==> config.mk <==
export PLATFORM = asap7
export DESIGN_NAME = seg_scan_capture
export DESIGN_NICKNAME = d
export VERILOG_FILES = /design/src/rtl/seg_scan_capture.sv
export SDC_FILE = /design/constraint.sdc
export NUM_CORES = 1
export LEC_CHECK = 0
export ABC_AREA = 1
export BUFFER_PORTS_ARGS = -buffer_cell BUFx4_ASAP7_75t_R
export CAP_MARGIN = 20
export CELL_PAD_IN_SITES_DETAIL_PLACEMENT = 1
export CELL_PAD_IN_SITES_GLOBAL_PLACEMENT = 1
export CORE_UTILIZATION = 54
export CORNER = TC
export CTS_CLUSTER_DIAMETER = 5
export DETAILED_ROUTE_END_ITERATION = 10
export PLACE_DENSITY = 0.95
export SLEW_MARGIN = 0
export SYNTH_ARGS = -nofsm -noshare
export SYNTH_HDL_FRONTEND = slang
export SYNTH_SLANG_ARGS = --single-unit
==> constraint.sdc <==
# times in ps, capacitances in fF
create_clock -name clk -period 685 [get_ports clk]
set_input_delay 102.75 -clock clk [delete_from_list [all_inputs] [get_ports clk]]
set_output_delay 102.75 -clock clk [all_outputs]
set_load 1 [all_outputs]
==> src/rtl/seg_scan_capture.sv <==
// Receive side of an 8-digit multiplexed seven-segment bus. It samples each stable, lit
// digit, decodes the segments back to nibbles and presents whole frames on valid/ready.
module seg_scan_capture #(
    parameter int STABLE_CYCLES = 4,
    parameter int TIMEOUT       = 20000
) (
    input  logic        clk,
    input  logic        reset,
    input  logic [7:0]  AN,
    input  logic [6:0]  HEX,
    input  logic        DP,
    output logic [31:0] value_o,
    output logic [7:0]  blank_o,
    output logic [7:0]  unknown_o,
    output logic [7:0]  dp_o,
    output logic        frame_valid_o,
    input  logic        frame_ready_i,
    output logic        overrun_o,
    output logic        idle_o
);
    localparam int DW = $clog2(STABLE_CYCLES + 2);
    localparam int IW = $clog2(TIMEOUT + 1);

    logic [7:0]    an_meta_reg, an_sync_reg;
    logic [6:0]    hex_meta_reg, hex_sync_reg;
    logic          dp_meta_reg, dp_sync_reg;
    logic [15:0]   triple_cur, triple_prev_reg;
    logic [DW-1:0] dwell_reg, dwell_now;
    logic [7:0]    sel_n, capture_bit, mask_reg, mask_next;
    logic          an_onehot, sample;
    logic [5:0]    dec;
    logic [31:0]   shadow_value_reg, shadow_value_next, value_reg;
    logic [7:0]    shadow_blank_reg, shadow_blank_next, blank_reg;
    logic [7:0]    shadow_unknown_reg, shadow_unknown_next, unknown_reg;
    logic [7:0]    shadow_dp_reg, shadow_dp_next, dp_reg;
    logic          frame_valid_reg, overrun_reg, idle_reg, idle_next;
    logic          complete, xfer, load, timeout_hit;
    logic [IW-1:0] idle_cnt_reg, idle_cnt_next;

    // Returns {unknown, blank, nibble} for an active-low segment pattern.
    function automatic logic [5:0] decode_seg(input logic [6:0] seg);
        case (seg)
            7'h40: decode_seg = 6'h00;
            7'h79: decode_seg = 6'h01;
            7'h24: decode_seg = 6'h02;
            7'h30: decode_seg = 6'h03;
            7'h19: decode_seg = 6'h04;
            7'h12: decode_seg = 6'h05;
            7'h02: decode_seg = 6'h06;
            7'h78: decode_seg = 6'h07;
            7'h00: decode_seg = 6'h08;
            7'h10: decode_seg = 6'h09;
            7'h08: decode_seg = 6'h0A;
            7'h03: decode_seg = 6'h0B;
            7'h46: decode_seg = 6'h0C;
            7'h21: decode_seg = 6'h0D;
            7'h06: decode_seg = 6'h0E;
            7'h0E: decode_seg = 6'h0F;
            7'h7F: decode_seg = 6'h10;
            default: decode_seg = 6'h20;
        endcase
    endfunction

    assign triple_cur = {an_sync_reg, hex_sync_reg, dp_sync_reg};
    assign sel_n      = ~an_sync_reg;
    assign an_onehot  = (sel_n != 8'h00) && ((sel_n & (sel_n - 8'd1)) == 8'h00);
    assign dec        = decode_seg(hex_sync_reg);

    // dwell_now is the run length of the current triple including this cycle; it parks one
    // past STABLE_CYCLES so a long dwell is sampled only once.
    always_comb begin
        dwell_now = dwell_reg;
        if (triple_cur != triple_prev_reg)
            dwell_now = DW'(1);
        else if (dwell_reg != DW'(STABLE_CYCLES + 1))
            dwell_now = dwell_reg + DW'(1);
    end

    assign sample      = an_onehot && (dwell_now == DW'(STABLE_CYCLES));
    assign capture_bit = sample ? sel_n : 8'h00;

    genvar gi;
    generate
        for (gi = 0; gi < 8; gi++) begin : g_shadow
            assign shadow_value_next[4*gi +: 4] = capture_bit[gi] ? dec[3:0] : shadow_value_reg[4*gi +: 4];
            assign shadow_blank_next[gi]        = capture_bit[gi] ? dec[4]   : shadow_blank_reg[gi];
            assign shadow_unknown_next[gi]      = capture_bit[gi] ? dec[5]   : shadow_unknown_reg[gi];
            assign shadow_dp_next[gi]           = capture_bit[gi] ? ~dp_sync_reg : shadow_dp_reg[gi];
        end
    endgenerate

    always_comb begin
        complete      = (mask_reg == 8'hFF);
        xfer          = frame_valid_reg & frame_ready_i;
        load          = complete && (!frame_valid_reg || xfer);
        // A capture in the terminal cycle takes priority over the timeout.
        timeout_hit   = !sample && (idle_cnt_reg == IW'(TIMEOUT - 1));
        mask_next     = ((complete || timeout_hit) ? 8'h00 : mask_reg) | capture_bit;
        idle_cnt_next = idle_cnt_reg;
        idle_next     = idle_reg;
        if (sample) begin
            idle_cnt_next = '0;
            idle_next     = 1'b0;
        end else if (idle_cnt_reg != IW'(TIMEOUT)) begin
            idle_cnt_next = idle_cnt_reg + IW'(1);
            if (timeout_hit)
                idle_next = 1'b1;
        end
    end

    always_ff @(posedge clk or negedge reset) begin
        if (!reset) begin
            an_meta_reg        <= 8'hFF;
            an_sync_reg        <= 8'hFF;
            hex_meta_reg       <= 7'h7F;
            hex_sync_reg       <= 7'h7F;
            dp_meta_reg        <= 1'b1;
            dp_sync_reg        <= 1'b1;
            triple_prev_reg    <= 16'hFFFF;
            dwell_reg          <= '0;
            mask_reg           <= 8'h00;
            shadow_value_reg   <= 32'h0;
            shadow_blank_reg   <= 8'h00;
            shadow_unknown_reg <= 8'h00;
            shadow_dp_reg      <= 8'h00;
            value_reg          <= 32'h0;
            blank_reg          <= 8'h00;
            unknown_reg        <= 8'h00;
            dp_reg             <= 8'h00;
            frame_valid_reg    <= 1'b0;
            overrun_reg        <= 1'b0;
            idle_reg           <= 1'b0;
            idle_cnt_reg       <= '0;
        end else begin
            an_meta_reg        <= AN;
            an_sync_reg        <= an_meta_reg;
            hex_meta_reg       <= HEX;
            hex_sync_reg       <= hex_meta_reg;
            dp_meta_reg        <= DP;
            dp_sync_reg        <= dp_meta_reg;
            triple_prev_reg    <= triple_cur;
            dwell_reg          <= dwell_now;
            mask_reg           <= mask_next;
            shadow_value_reg   <= shadow_value_next;
            shadow_blank_reg   <= shadow_blank_next;
            shadow_unknown_reg <= shadow_unknown_next;
            shadow_dp_reg      <= shadow_dp_next;
            idle_reg           <= idle_next;
            idle_cnt_reg       <= idle_cnt_next;
            overrun_reg        <= complete && !load;
            if (load) begin
                value_reg       <= shadow_value_reg;
                blank_reg       <= shadow_blank_reg;
                unknown_reg     <= shadow_unknown_reg;
                dp_reg          <= shadow_dp_reg;
                frame_valid_reg <= 1'b1;
            end else if (xfer) begin
                frame_valid_reg <= 1'b0;
            end
        end
    end

    assign value_o       = value_reg;
    assign blank_o       = blank_reg;
    assign unknown_o     = unknown_reg;
    assign dp_o          = dp_reg;
    assign frame_valid_o = frame_valid_reg;
    assign overrun_o     = overrun_reg;
    assign idle_o        = idle_reg;
endmodule

==> results of run 1 <==
[cell usage after synthesis, types with 2 or more instances]
master	instances	share of area [%]
NAND2x2	3	0.32
AND4x1	2	0.15
AND3x2	2	0.15
BUFx12f	2	0.39
AO21x2	2	0.15
AOI21x1	4	0.34
NAND3x2	4	0.86
NOR2x1	98	6.3
INVx2	8	0.34
OA21x2	7	0.52
BUFx3	10	0.64
NOR2x2	6	0.64
BUFx6f	10	1.1
AND2x2	13	0.83
AND3x1	18	1.2
OR3x1	5	0.32
XOR2x2	13	1.5
NOR3x1	2	0.24
OAI21x1	69	5.9
INVx1	158	5.1
XOR2x1	6	0.77
AO21x1	56	3.6
DFFASRHQNx1	189	53
BUFx4f	3	0.26
BUFx2	18	0.96
AOI211x1	3	0.39
INVx3	4	0.21
NAND3x1	60	7.1
NAND2x1	104	6.7
[power by group]
part	total, W	internal, W	switching (W)
Clock	0.000257	0.000128	0.000128
Combinational	0.0000578	0.0000229	0.0000348
Sequential	0.000242	0.000231	0.0000109
[cell families (layout without fill, tap and decap cells)]
| kind of cell | Yosys count | in the layout |
|---|---|---|
| AOI/OAI and AO/OA | 143 | 143 |
| xor gates and xnor gates | 20 | 20 |
| buffers and inverters | 213 | 286 |
| DFF | 189 | 189 |
| other | 1 | 189 |
| and+or+nand+nor | 320 | 320 |
[through the flow]
stage / cell area, um^2 / cells / hold WS (ps) / total power, W
final: 158 / 1263 / 21.0 / 0.000556
after global routing: 158 / 1263 / 15.9 / 0.000571
after CTS: 158 / 1263 / 20.1 / 0.000558
after detailed placement: 152 / 1231 / 47.1 / 0.000305
after global placement: 152 / 1231 / 46.9 / 0.000304
after floorplan: 145 / 1074 / 46.6 / 0.000284
[routing by layer]
metal | wire length, um | vias to the layer above
M2 | 883 | 4634
M1 | - | 2997
M6 | 0 | 0
M4 | 203 | 55
M3 | 1410 | 417
M7 | 0 | -
M5 | 44 | 0
[cells in the final DEF (no fill, tap or decap), drive strengths merged, types with 2 or more instances in the layout]
| cell | count |
|---|---|
| OAI21 | 69 |
| NAND2 | 107 |
| NOR3 | 2 |
| NAND3 | 64 |
| TIEHI | 189 |
| OR3 | 5 |
| DFFASRHQN | 189 |
| NOR2 | 104 |
| AO21 | 58 |
| AND4 | 2 |
| AND3 | 20 |
| OA21 | 7 |
| CKINVDC | 2 |
| AOI21 | 4 |
| INV | 180 |
| AND2 | 14 |
| BUF | 104 |
| AOI211 | 3 |
| XOR2 | 19 |
[worst reg2reg max path, stage delays in order, from the launching register on]
cell and delay (ps):
DFFASRHQNx1 124, INVx2 66, AOI21x1 25, NOR2x1 23, OAI21x1 19, NOR2x2 19, NAND3x2 14, NOR2x2 70
BUFx10 66, NAND3x1 36, NAND2x1 21
[layout make-up]
type | instances | area, um^2
Multi-Input combinational cell | 483 | 52.4
Fill cell | 1727 | 89.9
Clock inverter | 12 | 1.65
Tie cell | 189 | 8.27
Timing Repair Buffer | 84 | 8.89
Clock buffer | 20 | 3.92
Inverter | 170 | 7.67
Sequential cell | 189 | 71.6
Tap cell | 116 | 3.38
[final timing paths]
| path | start | end | slack (ps) | cells past startpoint |
|---|---|---|---|---|
| max in group asynchronous | reset | triple_prev_reg[11]$_DFF_PN1_ | 447 | 2 |
| setup reg to reg | an_sync_reg[1]$_DFF_PN1_ | shadow_value_reg[23]$_DFFE_PN0P_ | 179 | 10 |
| setup / recovery | an_sync_reg[1]$_DFF_PN1_ | shadow_value_reg[23]$_DFFE_PN0P_ | 179 | 10 |
| hold / removal | HEX[5] | hex_meta_reg[5]$_DFF_PN1_ | 21 | 1 |
| min in group asynchronous | reset | dp_o[6]$_DFFE_PN0P_ | 36 | 1 |
| hold reg to reg | an_meta_reg[3]$_DFF_PN1_ | an_sync_reg[3]$_DFF_PN1_ | 44 | 1 |
==> key figures, run 1 <==
Timing
  • Hold Violations, Final: 0
  • Setup Skew: roughly 8 ps
  • Achievable Freq: 1.98 GHz
  • Crit share post-route: roughly 74%
  • Max transition margin: around 3.6%
  • Final worst slack: roughly 180 ps
  • Worst Max-Slew Pin Slew: just over 300 ps
  • Tmin final: between 500 and 600 ps
  • Setup TNS: 0 ps
  • Setup-failing EPs final: 0
  • RSZ-0062 raised after global routing: false
  • Fin. max-slew vios: 0

Synthesis
  • Warnings, synthesis: 1
  • Number of synthesized register bits: between 150 and 200
  • Syn Inst Count: about 890
  • Asr flop ratio synth: 100%
  • Mapped Area: around 140 um^2
  • Largest family of logic cells by synthesized area: simple AND/OR/NAND/NOR gates
  • Synth Flop Type: DFFASRHQNx1
  • XOR/XNOR Fraction of Synth Area: 2.42%
  • Yosys cell types: 36
  • Compound-gate portion of the synthesized area: between 10% and 20%
  • Adder-cell share of the synthesized area: 0%
  • Sequential fraction of the synthesis area: 52.6%
  • Post-synthesis simple-gate area fraction: approximately a quarter
  • Avg Inst Size Synth: ~0.15 um^2

Drt
  • TritonRoute pass-1 iters: 3
  • Final WL: 2540 um
  • Vias/cell: around 6.4
  • Starting DRC count in detailed routing: ~140
  • DRC viols: 0
  • Avg WL per Cell: roughly 2 um
  • Via count: between 8k and 9k
  • Number of antenna-violating nets in the routed design: 0

CTS
  • Sink Count: 189
  • Clock Latency Late Sink: approximately 88 ps
  • Clock transition at the registers of the reported paths: a little over 20 ps
  • Total CTS buffers: 17
  • H-tree lvl count: 4
  • Post-CTS Setup Bufs: 0
  • CTS resizes: 0
  • CTS tree: done
  • Clock Root Buffer: BUFx4
  • Hold_buf cts: 0
  • Max clock buf depth: 2

Placement
  • Worst slack, placed: 189 ps
  • Global placement routability congestion: 0.549
  • PortBufs: 77
  • Post-DP HPWL: around 1800 um

Setup path
  • Kind of critical path: reg2reg
  • Req. time, crit path: 749 ps
  • Cell mode on critical path: NOR2x2
  • Crit-path cells: INVx2 -> AOI21x1 -> NOR2x1 -> OAI21x1 -> NOR2x2 -> NAND3x2 -> NOR2x2 -> BUFx10 -> NAND3x1 -> NAND2x1
  • Delay-heaviest family, CP: simple AND/OR/NAND/NOR gates
  • Crit Path Max Fanout: 37
  • CP Buf/Inv Count: 2
  • Crit-path max cell delay: 124 ps
  • Crit path DAT: around 570 ps
  • Endpoint class of the critical path: flop
  • Critical Path Start Type: flop
  • Slowest cell on the critical path: DFFASRHQNx1

Global route
  • M3 Usage GRT: roughly 22%
  • Global route total overflow: 0
  • Global-route wire length before repair: about 4100 um
  • M4 GRT Util: under 10%
  • Gr busiest metal: M3
  • Gr usage total: under 10%
  • Number of global-route vias before repair: 7920
  • Largest net degree at the start of global routing: between 100 and 150
  • M2 Use GR: between 20% and 30%

Die
  • I/O pins: 78
  • Starting density of the core: between 50% and 60%
  • Die height: between 15 and 20 um
  • Die Wd: ~18 um
  • Core area: between 200 and 250 um^2
  • Row count: 58
  • Die area: between 300 and 400 um^2

Layout
  • Share of cells above drive strength 1: 15.7%
  • Fin util: between 60% and 70%
  • Final #Nets: about 1.2k
  • # diodes: 0
  • Layout area overhead: 15.8%

Job
  • Max cap viols: 0

Status
  • Status: complete, no violations

Pwr
  • Leak pwr: roughly 100 nW
  • Maximum VDD drop: about 1.3 mV
  • Power per cell area: between 3000 and 4000 nW/um^2

Worst hold path
  • Hold Crit Class: in2reg
Note: power is estimated with default switching activity, not from simulation.
==> run 2: changes to the inputs <==
Settings changed: CORE_UTILIZATION 54 to 50, PLACE_DENSITY 0.95 to 0.94.
Clock period 685 ps to 490 ps, I/O delays scaled along.
==> key figures, run 2 (synthesis results as in run 1) <==
Setup path
  • Kind of critical path: reg2reg (unchanged)
  • Critical Path Start Type: flop (unchanged)
  • Delay-heaviest family, CP: simple AND/OR/NAND/NOR gates (unchanged)
  • Worst Setup EP: shadow_unknown_reg[1]$_DFFE_PN0P_ (was shadow_value_reg[23]$_DFFE_PN0P_)
  • CP Buf/Inv Count: 1 (was 2)
  • Endpoint class of the critical path: flop (unchanged)
  • Crit-path max cell delay: 100 ps (was 124 ps)
  • Crit path DAT: 513 ps (was 570 ps)
  • Reg2reg end: shadow_unknown_reg[1]$_DFFE_PN0P_ (was shadow_value_reg[23]$_DFFE_PN0P_)
  • Req. time, crit path: 566 ps (was 749 ps)
  • CP Depth: 9 (was 10)
  • Reg2Reg Setup Slack: 53 ps (was 179 ps)
  • Worst-case reg-to-reg path depth: 9 (was 10)
  • Crit path from: an_sync_reg[2]$_DFF_PN1_ (was an_sync_reg[1]$_DFF_PN1_)
  • R2R Path Start: an_sync_reg[2]$_DFF_PN1_ (was an_sync_reg[1]$_DFF_PN1_)
  • Crit Path Max Fanout: 37 (unchanged)
  • Slowest cell on the critical path: DFFASRHQNx1 (unchanged)
  • Crit-path cells: XOR2x2 -> NOR2x1 -> NAND2x1 -> NOR2x1 -> NAND3x2 -> NOR2x2 -> BUFx6f -> NAND3x1 -> NAND2x1 (was INVx2 -> AOI21x1 -> NOR2x1 -> OAI21x1 -> NOR2x2 -> NAND3x2 -> NOR2x2 -> BUFx10 -> NAND3x1 -> NAND2x1)

CTS
  • Clock Root Buffer: BUFx4 (unchanged)
  • Clock Latency Late Sink: 89 ps (was 88 ps)
  • Max clock buf depth: 2 (unchanged)
  • Post-CTS Setup Bufs: 0 (unchanged)
  • Total CTS buffers: 17 (unchanged)
  • Clock transition at the registers of the reported paths: 18 ps (was 20 ps)
  • Sink Count: 189 (unchanged)
  • H-tree lvl count: 4 (unchanged)
  • CTS resizes: 0 (unchanged)
  • CTS tree: done (unchanged)

Placement
  • Post-DP HPWL: 1790 um (was 1800 um)
  • Global placement routability congestion: 0.563 (was 0.549)
  • PortBufs: 77 (unchanged)

Layout
  • Multi-input gate area: 52.4 um^2 (unchanged)
  • Fill cells: 1848 (was 1727)
  • Share of cells above drive strength 1: 18.0% (was 15.7%)
  • Most frequent cells in the layout: DFFASRHQNx1, TIEHIx1, INVx1 (unchanged)
  • # diodes: 0 (unchanged)
  • Layout area overhead: 17.7% (was 15.8%)
  • Final #Nets: 1186 (was 1153)
  • Fin util: 60.1% (was 63.7%)
  • Reg area: 71.6 um^2 (unchanged)

Die
  • Die height: 18.5 um (was 17.9 um)
  • Row count: 60 (was 58)
  • I/O pins: 78 (unchanged)
  • Core area: 267 um^2 (was 248 um^2)
  • Die Wd: 18.5 um (was 17.9 um)
  • Die area: 343 um^2 (was 320 um^2)
  • Starting density of the core: 51.1% (was 55.0%)

Pwr
  • Logic pwr share: 11.3% (was 10.4%)
  • Leak pwr: 104 nW (was 101 nW)
  • Pwr Total: 0.000784 W (was 0.000556 W)
  • Flop pwr share: 42.7% (was 43.5%)
  • Int Pwr: 0.000552 W (was 0.000382 W)
  • Sw Ratio: 29.5% (was 31.3%)
  • Power per cell area: 4890 nW/um^2 (was 3520 nW/um^2)
  • Net Sw Power: 0.000231 W (was 0.000174 W)
  • Maximum VDD drop: 2.76 mV (was 1.32 mV)
  • Clock power frac: 46.0% (was 46.2%)

Worst hold path
  • Hold Crit Class: in2reg (unchanged)

Drt
  • DRC viols: 0 (unchanged)
  • Avg WL per Cell: 2.02 um (was 2.01 um)
  • Vias/cell: 6.41 (was 6.42)
  • Via count: 8322 (was 8103)
  • Starting DRC count in detailed routing: 205 (was 142)
  • TritonRoute pass-1 iters: 4 (was 3)
  • Final WL: 2620 um (was 2540 um)
  • Number of antenna-violating nets in the routed design: 0 (unchanged)

Timing
  • Setup TNS: 0 ps (unchanged)
  • Max transition margin: 20.2% (was 3.57%)
  • Achievable Freq: 2.29 GHz (was 1.98 GHz)
  • Fin. max-slew vios: 0 (unchanged)
  • Hold Violations, Final: 0 (unchanged)
  • Worst Max-Slew Pin Slew: 256 ps (was 309 ps)
  • Setup-failing EPs final: 0 (unchanged)
  • Crit share post-route: 89.1% (was 73.9%)
  • Setup Skew: 10.0 ps (was 7.83 ps)
  • Tmin final: 437 ps (was 506 ps)
  • RSZ-0062 raised after global routing: false (unchanged)

Global route
  • Largest net degree at the start of global routing: 88 (was 113)
  • M2 Use GR: 21.8% (was 21.9%)
  • M4 GRT Util: 1.93% (was 2.23%)
  • Gr usage total: 9.58% (was 9.96%)
  • Global-route wire length before repair: 4210 um (was 4110 um)
  • Number of global-route vias before repair: 7940 (was 7920)
  • Gr busiest metal: M2 (was M3)
  • Global route total overflow: 0 (unchanged)
  • M3 Usage GRT: 20.9% (was 22.2%)

Status
  • Status: complete, no violations (unchanged)

Job
  • Max cap viols: 0 (unchanged)
-- run 2: final cells by class --
type	instances	share of cell area, %
Timing Repair Buffer	117	7.20
Tap cell	120	2.18
Inverter	170	4.78
Tie cell	189	5.15
Multi-Input combinational cell	483	32.7
Sequential cell	189	44.7
Clock buffer	25	2.84
Clock inverter	6	0.491
-- run 2: metal layers --
metal  wire (um)  vias to the layer above
M7             0                        -
M6             0                        0
M5            48                        0
M4           212                       52
M3          1420                      435
M2           943                     4775
M1             -                     3060
-- run 2: power groups by stage --
stage	registers, W	logic (W)	clock network, W
6_report	0.000334	0.0000886	0.000361
5_1_grt	0.000335	0.0000938	0.000377
4_1_cts	0.000335	0.0000881	0.000365
3_5_place_dp	0.000342	0.0000853	0
3_3_place_gp	0.000342	0.0000841	0
2_1_floorplan	0.000338	0.0000590	0
-- run 2: how the worst min path moves through the flow --
stage,start,end,slack [ps],depth (start not counted)
global route,HEX[0],hex_meta_reg[0]$_DFF_PN1_,1,2
global placement,dp_meta_reg$_DFF_PN1_,dp_sync_reg$_DFF_PN1_,47,1
CTS,HEX[2],hex_meta_reg[2]$_DFF_PN1_,6,2
finish,AN[6],an_meta_reg[6]$_DFF_PN1_,8,2
detailed placement,hex_meta_reg[5]$_DFF_PN1_,hex_sync_reg[5]$_DFF_PN1_,47,1
floorplan,an_meta_reg[0]$_DFF_PN1_,an_sync_reg[0]$_DFF_PN1_,47,1
-- run 2: repair_timing --
item,CTS,global route
hold buffers,16,0
setup endpoints to repair,0,0
endpoints found under the hold margin,16,0
-- run 2: through the flow --
step / setup WS [ps] / hold WS, ps / cell area, um^2 / instances
after floorplan: 165 / 46.6 / 145 / 1074
after CTS: 78.6 / 6.14 / 160 / 1299
after global routing: 50.7 / 1.41 / 160 / 1299
final: 53.4 / 8.48 / 160 / 1299
after detailed placement: 86.9 / 47.1 / 154 / 1252
after global placement: 92.9 / 46.8 / 154 / 1252
==> run 3: changes to the inputs <==
Settings changed: CORE_UTILIZATION 50 to 45, PLACE_DENSITY 0.94 to 0.9.
Clock period 490 ps to 350 ps, I/O delays scaled along.
==> key figures, run 3 (synthesis results as in run 1) <==
Layout
  • # diodes: 0 (unchanged)
  • Share of cells above drive strength 1: 21.6% (was 18.0%)
  • Fin util: 55.4% (was 60.1%)
  • Most frequent cells in the layout: DFFASRHQNx1, TIEHIx1, INVx1 (unchanged)
  • Layout area overhead: 21.8% (was 17.7%)
  • Fin area: 166 um^2 (was 160 um^2)
  • Final #Nets: 1240 (was 1186)

Timing
  • Tmin final: 344 ps (was 437 ps)
  • Setup Skew: 7.99 ps (was 10.0 ps)
  • Hold_ws: 4.67 ps (was 8.48 ps)
  • Setup-failing EPs final: 0 (unchanged)
  • Worst Max-Slew Pin Slew: 140 ps (was 256 ps)
  • Achievable Freq: 2.91 GHz (was 2.29 GHz)
  • Hold Violations, Final: 0 (unchanged)
  • Max transition margin: 56.2% (was 20.2%)
  • Crit share post-route: 98.2% (was 89.1%)
  • Fin. max-slew vios: 0 (unchanged)
  • Setup TNS: 0 ps (unchanged)

Worst hold path
  • Hold Crit Class: in2reg (unchanged)
  • Hold depth: 3 (was 2)
  • Hold path startpoint: AN[5] (was AN[6])
  • Worst Hold Path EP: an_meta_reg[5]$_DFF_PN1_ (was an_meta_reg[6]$_DFF_PN1_)

Setup path
  • Req. time, crit path: 416 ps (was 566 ps)
  • Reg2reg end: shadow_value_reg[16]$_DFFE_PN0P_ (was shadow_unknown_reg[1]$_DFFE_PN0P_)
  • R2R Path Start: an_sync_reg[3]$_DFF_PN1_ (was an_sync_reg[2]$_DFF_PN1_)
  • Reg2Reg Setup Slack: 6 ps (was 53 ps)
  • Kind of critical path: reg2reg (unchanged)
  • Critical Path Start Type: flop (unchanged)
  • Crit path from: an_sync_reg[3]$_DFF_PN1_ (was an_sync_reg[2]$_DFF_PN1_)
  • Worst-case reg-to-reg path depth: 10 (was 9)
  • Crit path DAT: 409 ps (was 513 ps)
  • Crit Path Max Fanout: 25 (was 37)
  • Endpoint class of the critical path: flop (unchanged)

Pwr
  • Leak pwr: 112 nW (was 104 nW)
  • Pwr Total: 0.00112 W (was 0.000784 W)
  • Maximum VDD drop: 3.77 mV (was 2.76 mV)
  • Power per cell area: 6740 nW/um^2 (was 4890 nW/um^2)

Placement
  • PortBufs: 77 (unchanged)
  • Global placement routability congestion: 0.553 (was 0.563)
  • Placed cell area: 157 um^2 (was 154 um^2)
  • Post-DP HPWL: 1840 um (was 1790 um)

CTS
  • Sink Count: 189 (unchanged)
  • CTS tree: done (unchanged)
  • Clock Root Buffer: BUFx4 (unchanged)
  • H-tree lvl count: 4 (unchanged)
  • Clock Latency Late Sink: 89 ps (about the same)
  • Total CTS buffers: 17 (unchanged)
  • Clock transition at the registers of the reported paths: 22 ps (was 18 ps)
  • Max clock buf depth: 2 (unchanged)

Die
  • Core area: 300 um^2 (was 267 um^2)
  • Die area: 377 um^2 (was 343 um^2)
  • Starting density of the core: 45.5% (was 51.1%)
  • Die Wd: 19.4 um (was 18.5 um)
  • Row count: 64 (was 60)
  • I/O pins: 78 (unchanged)
  • Die height: 19.4 um (was 18.5 um)

Drt
  • Final WL: 2620 um (about the same)
  • Number of antenna-violating nets in the routed design: 0 (unchanged)
  • TritonRoute pass-1 iters: 4 (unchanged)
  • DRC viols: 0 (unchanged)
  • Starting DRC count in detailed routing: 198 (was 205)
  • Via count: 8463 (was 8322)
  • Avg WL per Cell: 1.93 um (was 2.02 um)
  • Vias/cell: 6.21 (was 6.41)

Status
  • Status: complete, no violations (unchanged)

Global route
  • Global route total overflow: 0 (unchanged)
  • Largest net degree at the start of global routing: 51 (was 88)
  • Gr usage total: 8.64% (was 9.58%)
  • Global-route wire length before repair: 4230 um (was 4210 um)
  • Number of global-route vias before repair: 8330 (was 7940)

Job
  • Max cap viols: 0 (unchanged)
==> run 3: changes by cell type in the layout (fill, tap and decap cells not counted), moves of 2 or more <==
| cell | previous run | this run |
|---|---|---|
| BUFx3 | 17 | 39 |
| BUFx6f | 7 | 17 |
| INVx6 | 0 | 2 |
| INVx8 | 0 | 2 |
| INVx5 | 2 | 5 |
| BUFx2 | 19 | 37 |
==> run 3: power breakdown <==
group	internal [W]	switching, W	leakage (nW)
sequential	0.000451	0.0000138	30.9
clock	0.000247	0.000269	7.52
combinational	0.0000580	0.0000793	73.8
total	0.000757	0.000362	112
==> run 3: critical path, stage by stage (launching register included) <==
cell and delay (ps):
DFFASRHQNx1 82, NOR2x2 31, NAND3x2 27, NAND2x1 17
AND2x2 30, NAND3x2 20, INVx1 17, NAND2x2 20
BUFx10 33, OAI21x1 18, NAND2x1 15
==> run 3: how the worst max path moves through the flow <==
| stage | cells past startpoint | end | slack, ps |
|---|---|---|---|
| 3_3_place_gp | 10 | shadow_value_reg[23]$_DFFE_PN0P_ | 15 |
| 4_1_cts | 11 | shadow_unknown_reg[7]$_DFFE_PN0P_ | 4 |
| 6_report | 10 | shadow_value_reg[16]$_DFFE_PN0P_ | 6 |
| 3_5_place_dp | 10 | shadow_value_reg[22]$_DFFE_PN0P_ | 4 |
| 2_1_floorplan | 11 | shadow_blank_reg[7]$_DFFE_PN0P_ | 25 |
| 5_1_grt | 10 | shadow_value_reg[16]$_DFFE_PN0P_ | -0.2 |
==> run 3: area by class of cell <==
type	instances	area, um^2
Tie cell	189	8.27
Tap cell	128	3.73
Timing Repair Buffer	171	16.7
Fill cell	2007	133
Clock inverter	13	1.88
Clock buffer	19	3.75
Multi-Input combinational cell	483	52.4
Inverter	170	7.67
Sequential cell	189	71.6
==> run 3: repair_timing <==
action	CTS	global route
hold endpoints to repair	45	0
setup buffers	0	10
resized for setup	0	1
hold buffers	37	0
endpoints found under the setup margin	0	37
==> run 3: metrics by stage <==
stage | std cells | setup slack [ps]
after floorplan | 1074 | 25.5
after global placement | 1283 | 15.0
after detailed placement | 1283 | 4.11
after CTS | 1352 | 4.33
after global routing | 1362 | -0.240
final | 1362 | 6.47
==> run 3: routing by layer <==
| layer | global-route usage [%] | up-vias | routed length [um] |
|---|---|---|---|
| M6 | 0 | 0 | 0 |
| M7 | 0 | - | 0 |
| M5 | 1.73 | 0 | 52 |
| M1 | - | 3172 | - |
| M4 | 1.89 | 56 | 186 |
| M2 | 19.7 | 4854 | 961 |
| M3 | 18.7 | 381 | 1420 |
